--- config.mk ---
export PLATFORM = asap7
export DESIGN_NAME = csr_trap_seq
export DESIGN_NICKNAME = d
export VERILOG_FILES = /design/src/rtl/csr_trap_seq.sv
export SDC_FILE = /design/constraint.sdc
export NUM_CORES = 1
export LEC_CHECK = 0
export BUFFER_PORTS_ARGS = -buffer_cell BUFx2_ASAP7_75t_R
export CORE_ASPECT_RATIO = 0.5
export CORE_UTILIZATION = 30
export CORNER = BC
export CTS_CLUSTER_DIAMETER = 10
export DETAILED_ROUTE_END_ITERATION = 6
export PLACE_DENSITY = 0.64
export SLEW_MARGIN = 20
export SYNTH_ARGS = -nofsm -noshare
export SYNTH_HDL_FRONTEND = slang
export SYNTH_SLANG_ARGS = --single-unit
--- constraint.sdc ---
# times in ps, capacitances in fF
create_clock -name clk_i -period 258 [get_ports clk_i]
set_clock_uncertainty 5 [all_clocks]
set_input_delay 51.6 -clock clk_i [delete_from_list [all_inputs] [get_ports clk_i]]
set_output_delay 51.6 -clock clk_i [all_outputs]
set_load 2 [all_outputs]
--- src/rtl/csr_trap_seq.sv ---
// rtl/csr_trap_seq.sv - machine-mode trap entry / mret CSR sequencer with core CSR port arbitration
module csr_trap_seq #(
   parameter int CAUSE_W   = 4,
   parameter int EPC_ALIGN = 1
) (
   input  logic               clk_i,
   input  logic               rst_i,
   input  logic               trap_valid_i,
   input  logic [CAUSE_W-1:0] trap_cause_i,
   input  logic [31:0]        trap_pc_i,
   input  logic               mret_valid_i,
   input  logic               core_en_i,
   input  logic [1:0]         core_op_i,
   input  logic [11:0]        core_addr_i,
   input  logic [31:0]        core_wdata_i,
   output logic [31:0]        core_rdata_o,
   output logic               core_stall_o,
   output logic               csr_en_o,
   output logic [1:0]         csr_op_o,
   output logic [11:0]        csr_addr_o,
   output logic [31:0]        csr_wdata_o,
   input  logic [31:0]        csr_rdata_i,
   output logic               busy_o,
   output logic               redirect_valid_o,
   output logic [31:0]        redirect_pc_o
);

   typedef enum logic [3:0] {
      IDLE, T_EPC, T_CAUSE, T_MIE, T_MPIE, T_VEC,
      M_RD, M_MIE, M_MPIE, M_EPC, DONE
   } state_t;

   localparam logic [1:0]  OP_RW      = 2'b01;
   localparam logic [1:0]  OP_RS      = 2'b10;
   localparam logic [1:0]  OP_RC      = 2'b11;
   localparam logic [11:0] A_MSTATUS  = 12'h300;
   localparam logic [11:0] A_MTVEC    = 12'h305;
   localparam logic [11:0] A_MEPC     = 12'h341;
   localparam logic [11:0] A_MCAUSE   = 12'h342;
   localparam logic [31:0] MIE_BIT    = 32'h0000_0008;
   localparam logic [31:0] MPIE_BIT   = 32'h0000_0080;

   state_t             state_q, state_d;
   logic [CAUSE_W-1:0] cause_q;
   logic [31:0]        pc_q;
   logic               mie_q;
   logic               mpie_q;
   logic [31:0]        redirect_pc_q;
   logic [31:0]        epc_wdata;

   assign epc_wdata        = (EPC_ALIGN != 0) ? {pc_q[31:1], 1'b0} : pc_q;
   assign busy_o           = (state_q != IDLE);
   assign redirect_valid_o = (state_q == DONE);
   assign redirect_pc_o    = redirect_pc_q;

   always_comb begin
      state_d      = state_q;
      csr_en_o     = 1'b0;
      csr_op_o     = 2'b00;
      csr_addr_o   = 12'h000;
      csr_wdata_o  = 32'h0;
      core_rdata_o = 32'h0;
      core_stall_o = core_en_i;
      case (state_q)
         IDLE: begin
            if (trap_valid_i) begin
               state_d = T_EPC;
            end else if (mret_valid_i) begin
               state_d = M_RD;
            end else begin
               // The port is free: hand the pipeline request straight through.
               core_stall_o = 1'b0;
               if (core_en_i) begin
                  csr_en_o     = 1'b1;
                  csr_op_o     = core_op_i;
                  csr_addr_o   = core_addr_i;
                  csr_wdata_o  = core_wdata_i;
                  core_rdata_o = csr_rdata_i;
               end
            end
         end
         T_EPC: begin
            csr_en_o = 1'b1; csr_op_o = OP_RW; csr_addr_o = A_MEPC;
            csr_wdata_o = epc_wdata;
            state_d = T_CAUSE;
         end
         T_CAUSE: begin
            csr_en_o = 1'b1; csr_op_o = OP_RW; csr_addr_o = A_MCAUSE;
            csr_wdata_o = {{(32-CAUSE_W){1'b0}}, cause_q};
            state_d = T_MIE;
         end
         T_MIE: begin
            csr_en_o = 1'b1; csr_op_o = OP_RC; csr_addr_o = A_MSTATUS;
            csr_wdata_o = MIE_BIT;
            state_d = T_MPIE;
         end
         T_MPIE: begin
            csr_en_o = 1'b1; csr_op_o = mie_q ? OP_RS : OP_RC; csr_addr_o = A_MSTATUS;
            csr_wdata_o = MPIE_BIT;
            state_d = T_VEC;
         end
         T_VEC: begin
            csr_en_o = 1'b1; csr_op_o = OP_RS; csr_addr_o = A_MTVEC;
            state_d = DONE;
         end
         M_RD: begin
            csr_en_o = 1'b1; csr_op_o = OP_RS; csr_addr_o = A_MSTATUS;
            state_d = M_MIE;
         end
         M_MIE: begin
            csr_en_o = 1'b1; csr_op_o = mpie_q ? OP_RS : OP_RC; csr_addr_o = A_MSTATUS;
            csr_wdata_o = MIE_BIT;
            state_d = M_MPIE;
         end
         M_MPIE: begin
            csr_en_o = 1'b1; csr_op_o = OP_RS; csr_addr_o = A_MSTATUS;
            csr_wdata_o = MPIE_BIT;
            state_d = M_EPC;
         end
         M_EPC: begin
            csr_en_o = 1'b1; csr_op_o = OP_RS; csr_addr_o = A_MEPC;
            state_d = DONE;
         end
         DONE:    state_d = IDLE;
         default: state_d = IDLE;
      endcase
   end

   always_ff @(posedge clk_i) begin
      if (rst_i) begin
         state_q       <= IDLE;
         cause_q       <= '0;
         pc_q          <= 32'h0;
         mie_q         <= 1'b0;
         mpie_q        <= 1'b0;
         redirect_pc_q <= 32'h0;
      end else begin
         state_q <= state_d;
         case (state_q)
            IDLE: begin
               if (trap_valid_i) begin
                  cause_q <= trap_cause_i;
                  pc_q    <= trap_pc_i;
               end
            end
            T_MIE:   mie_q         <= csr_rdata_i[3];
            T_VEC:   redirect_pc_q <= {csr_rdata_i[31:2], 2'b00};
            M_RD:    mpie_q        <= csr_rdata_i[7];
            M_EPC:   redirect_pc_q <= csr_rdata_i;
            default: ;
         endcase
      end
   end

endmodule

# [Word level (Yosys, flattened, before mapping)]
# Cells that the tools add are included.
[word_totals] inputBits=119 regBits=74 out_inout_bits=114 wordCells=58
[op_classes] n_reduce_logical=12 eq_ne=11 mux=29
[ops] op="32-bit two-way mux" count=7
[ops] op="32-bit one-hot mux with 5 select lines" count=1
[ops] op="32-bit one-hot mux with 2 select lines" count=1
[ops] op="12-bit one-hot mux with 5 select lines" count=1
[ops] op="12-bit two-way mux" count=3
[ops] op="4-bit one-hot mux with 9 select lines" count=1
[ops] op="4-bit by 3-bit == test with 1-bit output, second input constant" count=4
[ops] op="4-bit == test, second input constant" count=3
[ops] op="2-bit one-hot mux with 6 select lines" count=1
[ops] op="2-bit OR reduction" count=5
[ops] op="9-bit OR reduction" count=1
[ops] op="4-bit by 2-bit == test with 1-bit output, second input constant" count=2
[ops] op="1-bit two-way mux" count=8
[ops] op="4-bit two-way mux" count=2
[ops] op="2-bit two-way mux" count=3
[ops] op="5-bit OR reduction" count=1
[ops] op="4-bit by 1-bit == test with 1-bit output, second input constant" count=1
[ops] op="4-bit logical NOT" count=1
[ops] op="4-bit nonzero test" count=1
[ops] op="4-bit OR reduction" count=1
[ops] op="3-bit inequality test, second input constant" count=1
[ops] op="1-bit one-hot mux with 2 select lines" count=1
[ops] op="2-bit AND reduction" count=1
[ops] op="2-bit nonzero test" count=1

# [Longest topological paths before layout]
# Gate-level depths: netlist (run 1).
[depth] depth_word=4 ltp_mapped=7 ltp_nobuf=4

# [Worst setup path after synthesis (run 1)]
# Ideal clock, no wire load.
[synth_timing] path_type="register to output" startpoint="register state_q[1]" endpoint="output port core_rdata_o[16]" setup_slack_ps=42.7 required_ps=201.4 arrival_ps=158.7 path_stages_with_launch=8 path_buffers=4 cell_sequence="DFFHQNx1 > BUFx4f > AND4x1 > BUFx6f > AND3x4 > BUFx12f > BUFx12f > AND2x4"
[synth_between] elab_chain_cells=2
[synth_rtl] item="start: declaration" line_no="43" source="state_t state_q, state_d;"
[synth_rtl] item="start signal: assignment" line_no="138" source="state_q <= state_d;"
[synth_rtl] item="4-bit logical NOT" line_no="64" source="case (state_q)"
[synth_rtl] item="32-bit two-way mux" line_no="64"
[synth_rtl] item="end: declaration" line_no="16" source="output logic [31:0] core_rdata_o,"
# Every way passes these cells.

# [Final worst setup path (run 1)]
[layout_timing] startpoint="register state_q[0]" endpoint="output port csr_addr_o[9]"
[layout_between] elab_chain_cells=3 word_cells_on_any_way=13 cone_classes="eq/ne (9); mux (1); reduce/logical (3)"
[layout_rtl] item="4-bit by 3-bit == test with 1-bit output, or another cell as far along" line_no="64"
[layout_rtl] item="5-bit OR reduction (no source line) or 2-bit OR reduction (tied branches)"
[layout_rtl] item="12-bit one-hot mux with 5 select lines *" line_no="64"
[layout_rtl] item="end: declaration" line_no="20" source="output logic [11:0] csr_addr_o,"
# Mark *: on every way between the ends. The rest lies on a longest branch, timed or not.

==> results.json, run 1 <==
{
  "max_stage_delay_ps": 46,
  "io_pins": 233,
  "dieWidth_um": 21.4,
  "switching_share_pct": 30.7,
  "cts_buffer_depth": 2,
  "coreArea_um2": 183,
  "cp_max_fo": 19,
  "ys.warnings.count": 1,
  "ir_drop_mv": 3.53,
  "hpwl_mm": 1.16,
  "vias": 5173,
  "power_density_nw_per_um2": 17500,
  "synthToLayoutAreaGrowth_pct": 39.8,
  "worstMarginPinSlew_ps": 72.0,
  "grt_start_max_net_pins": 71,
  "synth_seq_cells": 73,
  "drc_errors": 0,
  "seq_power_share_pct": 38.9,
  "cts_buffers": 9,
  "n_fill_cell": 923,
  "crit_required_ps": 201,
  "power.switching_w": 0.000425,
  "io_buffers": 231,
  "synth_cell_types": 26,
  "most-common-layout-cells": "BUFx2 (197), DFFHQNx1 (73), INVx1 (71)",
  "path_cells": "AND4x2 -> BUFx10 -> INVx1 -> AND2x2 -> AO21x1 -> BUFx2",
  "htree_levels": 3,
  "hp-class": "primary input to register",
  "p_int_w": 0.000957,
  "viasPerCell": 6.86,
  "synth_area_um2": 56.4,
  "cts_sinks": 73,
  "path_clk_slew_ps": 17,
  "die_h_um": 11.7,
  "hold_viol": 0,
  "arrival_ps": 213,
  "power_leakage_nw": 54.8,
  "fin_ws_ps": -11.1,
  "grt_pass1_wl_mm": 2.54,
  "layout.cells.non_filler": 754,
  "cp.buffers_inverters": 3,
  "final_common_cell": "BUFx2",
  "grt_overflow": 0,
  "wl_per_cell_um": 2.21,
  "start_kind": "register",
  "maxSlewHeadroom_pct": 77.5,
  "period_share_pct": 104,
  "violations": "setup timing",
  "cap_violations": 0,
  "grt_usage_pct": 7.95,
  "placedCellCount": 724,
  "crit_slowest_cell": "DFFHQNx1",
  "p_clk_share_pct": 22.6,
  "rows": 35,
  "n_antenna_cell": 0,
  "worst_path_dominant_cell_family": "simple AND/OR/NAND/NOR gates",
  "cts_root_buf": "BUFx4",
  "synth-seq-area-share_pct": 37.7,
  "syn_nets": 568,
  "end_kind": "output port",
  "cts_tree": "built",
  "synthCells": 449,
  "drv_slew": 0,
  "drt.antenna.violating_nets": 0,
  "finalSetupViolCount": 78,
  "layout.nets": 798,
  "dr.pass1.iters": 4,
  "rsz0062_at_grt": "yes",
  "clock.fmax_mhz": 3720,
  "crit_type": "register to output port",
  "clk_latency_ps": 48,
  "min_period_ps": 269,
  "drt_iter0_markers": 118,
  "comb_power_share_pct": 38.5,
  "drive_above_1_share_pct": 58.2,
  "start_util_pct": 30.9,
  "totalWireLength_mm": 1.67,
  "grt_pass1_vias": 5018,
  "die_area_um2": 250,
  "syn_avg_cell_area_um2": 0.126,
  "p_total_w": 0.00138,
  "status": "complete, but fails checks",
  "gp_congestion": 0.560
}
==> path summary, 6_finish.rpt <==
path	slack, ps	startpoint	endpoint	cells past startpoint
worst max register to register	44	state_q[2]	redirect_pc_o[19]	7
worst min register to register	39	redirect_pc_o[1]	redirect_pc_o[1]	2
worst min-delay path	16	csr_rdata_i[1]	redirect_pc_o[1]	2
worst max-delay path	-11	state_q[0]	csr_addr_o[9]	6
==> state kept, by name, indices dropped and copies added (netlist names) <==
register and count:
cause_q 4, pc_q 31, state_q 4, mie_q 1
redirect_pc_o 32, mpie_q 1
==> Yosys cell counts <==
| cell type | count | area share (%) |
|---|---|---|
| BUFx4f | 1 | 0.21 |
| AO221x1 | 3 | 0.78 |
| OA21x2 | 1 | 0.18 |
| INVx1 | 72 | 5.6 |
| AO32x1 | 37 | 7.7 |
| XOR2x2 | 1 | 0.28 |
| AND2x4 | 21 | 5.4 |
| DFFHQNx1 | 73 | 38 |
| AND5x1 | 1 | 0.21 |
| OR4x1 | 2 | 0.36 |
| NAND2x1 | 40 | 6.2 |
| NAND3x2 | 1 | 0.52 |
| AND2x2 | 21 | 3.3 |
| BUFx12f | 3 | 1.4 |
| AO21x1 | 43 | 6.7 |
| AND3x1 | 5 | 0.78 |
| OAI21x1 | 1 | 0.21 |
| OA211x2 | 69 | 14 |
| AO22x1 | 1 | 0.23 |
| BUFx2 | 32 | 4.1 |
| AND3x4 | 1 | 0.36 |
| AND4x1 | 6 | 1.1 |
| BUFx6f | 1 | 0.26 |
| NOR2x1 | 3 | 0.47 |
| OAI22x1 | 2 | 0.52 |
| BUFx3 | 8 | 1.2 |
==> power by group through the flow <==
stage / Clock [W] / Combinational, W / Sequential (W)
floorplan: 0 / 0.000356 / 0.000550
global placement: 0 / 0.000474 / 0.000553
detailed placement: 0 / 0.000476 / 0.000553
CTS: 0.000318 / 0.000525 / 0.000537
global route: 0.000332 / 0.000556 / 0.000539
finish: 0.000313 / 0.000532 / 0.000537
==> logic make-up after synthesis <==
| kind of cell | Yosys count | share of synthesized area [%] |
|---|---|---|
| AO/OA/AOI/OAI | 157 | 30.5 |
| XOR/XNOR | 1 | 0.284 |
| buffers and inverters | 117 | 12.8 |
| flip-flops | 73 | 37.7 |
| AND/OR/NAND/NOR | 101 | 18.7 |
==> stage by stage <==
step                      area [µm²]  TNS, ps  setup slack [ps]  hold slack, ps  util [%]
final                           78.8     -592             -11.1            15.6      43.2
after global placement          73.1        0              25.3            38.1      40.0
after detailed placement        73.1        0              22.3            38.7      40.0
after floorplan                 56.4        0              42.7            43.8         -
after CTS                       78.5     -652             -11.1            12.9      42.9
after global routing            78.8    -1278             -19.4            12.1      43.2
==> area by class of cell <==
class	instances	area [µm²]	area share [%]
multi-input combinational	262	28.5	36.2
clock inverter	1	0.0729	0.0925
tap	70	2.04	2.59
sequential	73	21.3	27.0
clock buffer	15	1.72	2.18
inverter	72	3.16	4.01
timing repair buffer	261	22.0	27.9
==> timing repair <==
item / 4_1_cts / 5_1_grt
gates resized for setup: 93 / 9
pin swaps: 15 / 4
cloned: 6 / 1
hold buffers: 0 / 0
setup buffers: 7 / 0
setup endpoints to repair: 77 / 80
==> metal layers <==
| metal | part of all wire, % | track usage (%) | wire length, µm | vias to the layer above |
|---|---|---|---|---|
| M1 | - | - | - | 2030 |
| M2 | 38 | 16.5 | 630 | 2668 |
| M3 | 44 | 14.9 | 728 | 335 |
| M4 | 10 | 3.96 | 170 | 140 |
| M5 | 8.4 | 3.91 | 141 | 0 |
| M6 | 0 | 0 | 0 | 0 |
| M7 | 0 | 0 | 0 | - |
(Power assumes the default switching activity.)
==> run 2, diff against run 1 <==
--- a/config.mk
+++ b/config.mk
@@ -5,13 +5,14 @@
 export SDC_FILE = /design/constraint.sdc
 export NUM_CORES = 1
 export LEC_CHECK = 0
+export ABC_AREA = 1
 export BUFFER_PORTS_ARGS = -buffer_cell BUFx2_ASAP7_75t_R
 export CORE_ASPECT_RATIO = 0.5
 export CORE_UTILIZATION = 30
 export CORNER = BC
 export CTS_CLUSTER_DIAMETER = 10
 export DETAILED_ROUTE_END_ITERATION = 6
-export PLACE_DENSITY = 0.64
+export PLACE_DENSITY = 0.63
 export SLEW_MARGIN = 20
 export SYNTH_ARGS = -nofsm -noshare
 export SYNTH_HDL_FRONTEND = slang
==> run 2 against run 1 <==
The run still ends with setup timing unresolved. Hold slack worse by 4.2 ps. Area after synthesis up 20%. Synthesized cell count up 27%. First-iteration DRC count down 34%. Wire length up 5.0%. Sequential power up 23%. Final cell count up 19%. Clock-buffer cell count down 2. Critical path depth up 2. Clock power down 12%. Worst setup slack worse by 5.2 ps. Fmax down 1.9%. Largest power group is now combinational logic.
==> results.json, run 2 <==
{
  "min_period_ps": 274,
  "drc_errors": 0,
  "die_area_um2": 293,
  "totalWireLength_mm": 1.75,
  "arrival_ps": 218,
  "maxSlewHeadroom_pct": 68.6,
  "cap_violations": 0,
  "hold_viol": 0,
  "hold_buffers": 0,
  "cts_root_buf": "BUFx4",
  "synthTopCellsByArea": "DFFHQNx1 (31%), NOR2x1 (9.8%), AO21x1 (8.8%)",
  "cts_buffers": 9,
  "synth_cell_types": 22,
  "finalSetupViolCount": 70,
  "largest_reg_flops": 32,
  "wl_m4_um": 160,
  "yosysTopAreaCell": "DFFHQNx1",
  "grt_pass1_vias": 5619,
  "layout.nets": 939,
  "netlist_top_cells_count": "INVx1 (79), NOR2x1 (76), DFFHQNx1 (73)",
  "drive_above_1_share_pct": 50.4,
  "synth-async-reset-ratio_pct": 0,
  "grt_usage_pct": 7.33,
  "worstMarginPinSlew_ps": 101,
  "fin_ws_ps": -16.3,
  "grt_pass1_wl_mm": 2.69,
  "synth_area_um2": 67.6,
  "yosysMostFrequentCell": "INVx1",
  "cts_buffer_depth": 2,
  "synth-seq-area-share_pct": 31.5,
  "wl_m3_um": 828,
  "drv_slew": 0,
  "drt_iter0_markers": 78,
  "crit_required_ps": 201,
  "wl_per_cell_um": 1.95,
  "grt_start_max_net_pins": 45,
  "end_kind": "output port",
  "synthCells": 570,
  "reg2reg_depth": 8,
  "clock.fmax_mhz": 3650,
  "rsz0062_at_grt": "yes",
  "rows": 39,
  "io_buffers": 231,
  "cts_tree": "built",
  "crit_type": "register to output port",
  "syn_avg_cell_area_um2": 0.119,
  "start_util_pct": 30.3,
  "htree_levels": 3,
  "io_pins": 233,
  "stdcell_area_um2": 93.3,
  "coreArea_um2": 223,
  "start_kind": "register",
  "hpwl_mm": 1.28,
  "ys.warnings.count": 1,
  "synth_seq_cells": 73,
  "power_density_nw_per_um2": 24200,
  "dp_slack_ps": 14.3,
  "gp_congestion": 0.568,
  "ir_drop_mv": 8.25,
  "synthToLayoutAreaGrowth_pct": 38.0,
  "violations": "setup timing",
  "most-common-layout-cells": "BUFx2 (166), BUFx3 (88), INVx1 (78)",
  "clk_latency_ps": 49,
  "die_h_um": 12.6,
  "wirelength_m2_um": 632,
  "vias": 5570,
  "status": "complete, but fails checks",
  "drt.antenna.violating_nets": 0,
  "syn_nets": 689,
  "min_delay_path_depth": 3,
  "path_clk_slew_ps": 17,
  "viasPerCell": 6.19,
  "cts_sinks": 73,
  "dieWidth_um": 23.2,
  "grt_overflow": 0,
  "final_common_cell": "BUFx2",
  "synth_flop_cell": "DFFHQNx1",
  "n_antenna_cell": 0,
  "hp-class": "primary input to register",
  "power_leakage_nw": 64.1,
  "post_dp_cell_area_um2": 84.9,
  "period_share_pct": 106,
  "cp_max_fo": 6,
  "synth_top_area_share_pct": 31.5,
  "dr.pass1.iters": 3
}
run 2: through the flow:
stage | cells | total power [W] | setup TNS, ps | hold WS [ps] | util (%)
3_5_place_dp | 864 | 0.00181 | 0 | 40.7 | 38.1
3_3_place_gp | 864 | 0.00180 | 0 | 40.3 | 38.1
4_1_cts | 896 | 0.00223 | -886 | 8.26 | 41.2
2_1_floorplan | 570 | 0.00157 | 0 | 38.9 | -
6_report | 900 | 0.00226 | -763 | 11.4 | 41.8
5_1_grt | 900 | 0.00235 | -1680 | 5.96 | 41.8
run 2: what timing repair did:
item | in CTS | in global routing
gates resized for setup | 109 | 36
pin swaps | 16 | 24
setup buffers | 13 | 3
endpoints found under the setup margin | 81 | 80
cloned | 6 | 2
run 2: worst paths after layout:
path                      start          endpoint  slack [ps]
setup / recovery     state_q[3]    csr_wdata_o[2]         -16
hold / removal    trap_pc_i[21]          pc_q[21]          11
setup reg to reg     state_q[0]  redirect_pc_o[0]          37
hold reg to reg         pc_q[3]           pc_q[3]          41
run 2: kinds of logic after synthesis:
| group | count (synthesis) | synth area share [%] |
|---|---|---|
| AOI/OAI and AO/OA | 157 | 24.1 |
| buffers and inverters | 120 | 11.7 |
| DFF | 73 | 31.5 |
| and+or+nand+nor | 220 | 32.7 |
run 2: critical path, stage by stage (launching register included):
cell and delay, ps:
DFFHQNx2 51, BUFx3 19, AND2x4 16, NAND2x2 15, BUFx6f 22, NOR2x2 9, NOR2x1 10, OAI21x1 9
BUFx3 15
run 2: power by group:
| group | internal, W | switching [W] |
|---|---|---|
| Clock | 0.000128 | 0.000148 |
| Combinational | 0.000563 | 0.000763 |
| Sequential | 0.000601 | 0.0000574 |
run 2: area by class of cell:
| cell class | count | area (µm²) |
|---|---|---|
| Fill cell | 1101 | 130 |
| Multi-Input combinational cell | 377 | 40.6 |
| Timing Repair Buffer | 271 | 23.3 |
| Sequential cell | 73 | 21.3 |
| Inverter | 83 | 3.79 |
| Tap cell | 78 | 2.27 |
| Clock buffer | 13 | 1.41 |
| Timing Repair inverter | 5 | 0.539 |
run 2: per-layer routing:
| metal | vias to the layer above | global-route usage (%) | share of wire [%] |
|---|---|---|---|
| M1 | 2264 | - | - |
| M2 | 2819 | 14.3 | 36 |
| M3 | 315 | 14.1 | 47 |
| M4 | 172 | 3.85 | 9.1 |
| M5 | 0 | 3.86 | 7.5 |
| M6 | 0 | 0 | 0 |
| M7 | - | 0 | 0 |
==> run 3, diff against run 2 <==
--- a/config.mk
+++ b/config.mk
@@ -8,11 +8,11 @@
 export ABC_AREA = 1
 export BUFFER_PORTS_ARGS = -buffer_cell BUFx2_ASAP7_75t_R
 export CORE_ASPECT_RATIO = 0.5
-export CORE_UTILIZATION = 30
+export CORE_UTILIZATION = 42
 export CORNER = BC
 export CTS_CLUSTER_DIAMETER = 10
 export DETAILED_ROUTE_END_ITERATION = 6
-export PLACE_DENSITY = 0.63
+export PLACE_DENSITY = 0.82
 export SLEW_MARGIN = 20
 export SYNTH_ARGS = -nofsm -noshare
 export SYNTH_HDL_FRONTEND = slang
==> constraint.sdc (replaced) <==
# times in ps, capacitances in fF
create_clock -name clk_i -period 230 [get_ports clk_i]
set_clock_uncertainty 5 [all_clocks]
set_input_delay 46 -clock clk_i [delete_from_list [all_inputs] [get_ports clk_i]]
set_output_delay 46 -clock clk_i [all_outputs]
set_load 2 [all_outputs]
==> run 3 against run 2 <==
The run still ends with setup timing unresolved. Wire length fell by 1.1%. Final cell count fell by 0.56%. Critical path type unchanged. Die area fell by 25%. Sequential share of layout area fell by 0.22 points. Register-to-register slack got worse by 43 ps. Highest routed layer unchanged. Utilization rose by 19 points. Hold slack got worse by 5.0 ps. Total power rose by 21%. Worst setup slack got worse by 20 ps.
==> results.json, run 3 (synthesized netlist as in run 2, its figures left out) <==
{
  "power.switching_w": 0.00113,
  "crit_type": "register to output port",
  "cts_buffer_depth": 2,
  "gp_congestion": 0.554,
  "violations": "setup timing",
  "die_h_um": 11.0,
  "path_cells": "BUFx3 -> NAND2x2 -> NOR2x2 -> NAND2x2 -> BUFx12f -> INVx8 -> AO21x1 -> BUFx3",
  "grt_overflow": 0,
  "final_common_cell": "BUFx2",
  "hold_viol": 0,
  "min_period_ps": 266,
  "worstMarginPinSlew_ps": 103,
  "comb_power_share_pct": 57.2,
  "power_leakage_nw": 66.9,
  "start_util_pct": 43.8,
  "drive_above_1_share_pct": 49.6,
  "rsz0062_at_grt": "yes",
  "r2r_slack_ps": -6,
  "reg2reg_to": "redirect_pc_o[21]",
  "maxSlewHeadroom_pct": 67.9,
  "period_share_pct": 116,
  "cts_sinks": 73,
  "drt_iter0_markers": 89,
  "clock.fmax_mhz": 3750,
  "die_area_um2": 219,
  "cts_tree": "built",
  "layout.nets": 945,
  "seq_power_share_pct": 27.0,
  "p_int_w": 0.00160,
  "io_buffers": 231,
  "cts_buffers": 9,
  "finalSetupViolCount": 91,
  "end_kind": "output port",
  "dr.pass1.iters": 3,
  "path_clk_slew_ps": 20,
  "power_density_nw_per_um2": 28900,
  "viasPerCell": 6.41,
  "start_kind": "register",
  "final_core_util_pct": 61.0,
  "reg2reg_depth": 8,
  "synthToLayoutAreaGrowth_pct": 39.4,
  "max_stage_delay_ps": 41,
  "grt_pass1_wl_mm": 2.64,
  "r2r_start": "state_q[3]",
  "drc_errors": 0,
  "arrival_ps": 215,
  "totalWireLength_mm": 1.73,
  "cp_max_fo": 8,
  "switching_share_pct": 41.3,
  "crit_slowest_cell": "DFFHQNx1",
  "fin_ws_ps": -36.4,
  "hp-class": "primary input to register",
  "largest_reg_flops": 32,
  "rows": 32,
  "status": "complete, but fails checks",
  "p_clk_share_pct": 15.8,
  "min_to": "pc_q[20]",
  "cp.buffers_inverters": 4,
  "ir_drop_mv": 9.35,
  "crit_required_ps": 179,
  "layout.cells.non_filler": 895,
  "wl_per_cell_um": 1.94,
  "hp-start": "trap_pc_i[20]",
  "htree_levels": 3,
  "drv_slew": 0,
  "min_delay_path_depth": 3,
  "cts_root_buf": "BUFx4",
  "cap_violations": 0,
  "hpwl_mm": 1.21,
  "grt_usage_pct": 9.40,
  "coreArea_um2": 154,
  "placedCellCount": 850,
  "most-common-layout-cells": "BUFx2 (159), BUFx3 (98), INVx1 (77)",
  "grt_pass1_vias": 5614,
  "clk_latency_ps": 47,
  "dp_slack_ps": 4.37,
  "grt_start_max_net_pins": 45,
  "n_antenna_cell": 0,
  "io_pins": 233,
  "worst_path_dominant_cell_family": "buffers and inverters",
  "drt.antenna.violating_nets": 0,
  "dieWidth_um": 19.9,
  "vias": 5735
}
-- run 3: cell types whose count changed in the layout (fill, tap and decap cells not counted), moves of 5 or more --
cell and change:
NOR2x1 +16, NOR2x2 -16, BUFx2 -7, INVx3 +5, BUFx3 +10
-- run 3: worst max-delay path by stage --
stage	start	to	slack, ps	depth (start not counted)
floorplan	state_q[0]	core_rdata_o[17]	12	6
global placement	state_q[3]	csr_wdata_o[7]	5	7
detailed placement	core_en_i	csr_wdata_o[12]	4	7
CTS	state_q[2]	core_rdata_o[4]	-29	8
global route	state_q[2]	csr_wdata_o[16]	-44	8
finish	state_q[2]	csr_wdata_o[14]	-36	8
-- run 3: worst register-to-register path: cells and delay by family, from the launching register on --
| kind | cells | stage delay, ps |
|---|---|---|
| AO/OA/AOI/OAI | 1 | 14 |
| buffers and inverters | 4 | 66 |
| AND/OR/NAND/NOR | 3 | 93 |
| flip-flops | 1 | 51 |
-- run 3: layout make-up --
cell class	count	area [µm²]
clock buffers	14	2.13
clock inverters	2	0.146
fillers	752	60.2
inverters	83	3.91
multi-input cells	377	39.9
flip-flops and latches	73	21.3
well taps	64	1.87
repair buffers	278	24.4
repair inverters	4	0.554
-- run 3: metrics by stage --
stage	TNS (ps)	total power (W)	cell area, µm²	hold slack (ps)
2_1_floorplan	0	0.00176	67.6	38.9
3_3_place_gp	0	0.00202	84.6	40.4
3_5_place_dp	0	0.00203	84.6	40.6
4_1_cts	-2036	0.00269	92.7	5.83
5_1_grt	-3100	0.00281	94.2	5.46
6_report	-2511	0.00273	94.2	6.40
-- run 3: power by group through the flow --
stage	clock network, W	registers (W)	logic, W
floorplan	0	0.000749	0.00101
global placement	0	0.000755	0.00127
detailed placement	0	0.000757	0.00128
CTS	0.000434	0.000737	0.00152
global route	0.000447	0.000742	0.00162
finish	0.000431	0.000736	0.00156
-- run 3: routing by layer --
metal	track usage [%]	up-vias	wire, µm
M2	19.0	2903	578
M7	0	-	0
M6	0	0	0
M4	4.10	158	202
M3	18.6	395	817
M1	-	2279	-
M5	4.36	0	134
-- run 3: what timing repair did --
| item | in CTS | in global routing |
|---|---|---|
| pin swaps | 30 | 20 |
| endpoints found under the setup margin | 82 | 82 |
| setup buffers | 10 | 10 |
| cloned | 9 | 2 |
| gates resized for setup | 121 | 27 |
| hold buffers | 0 | 0 |
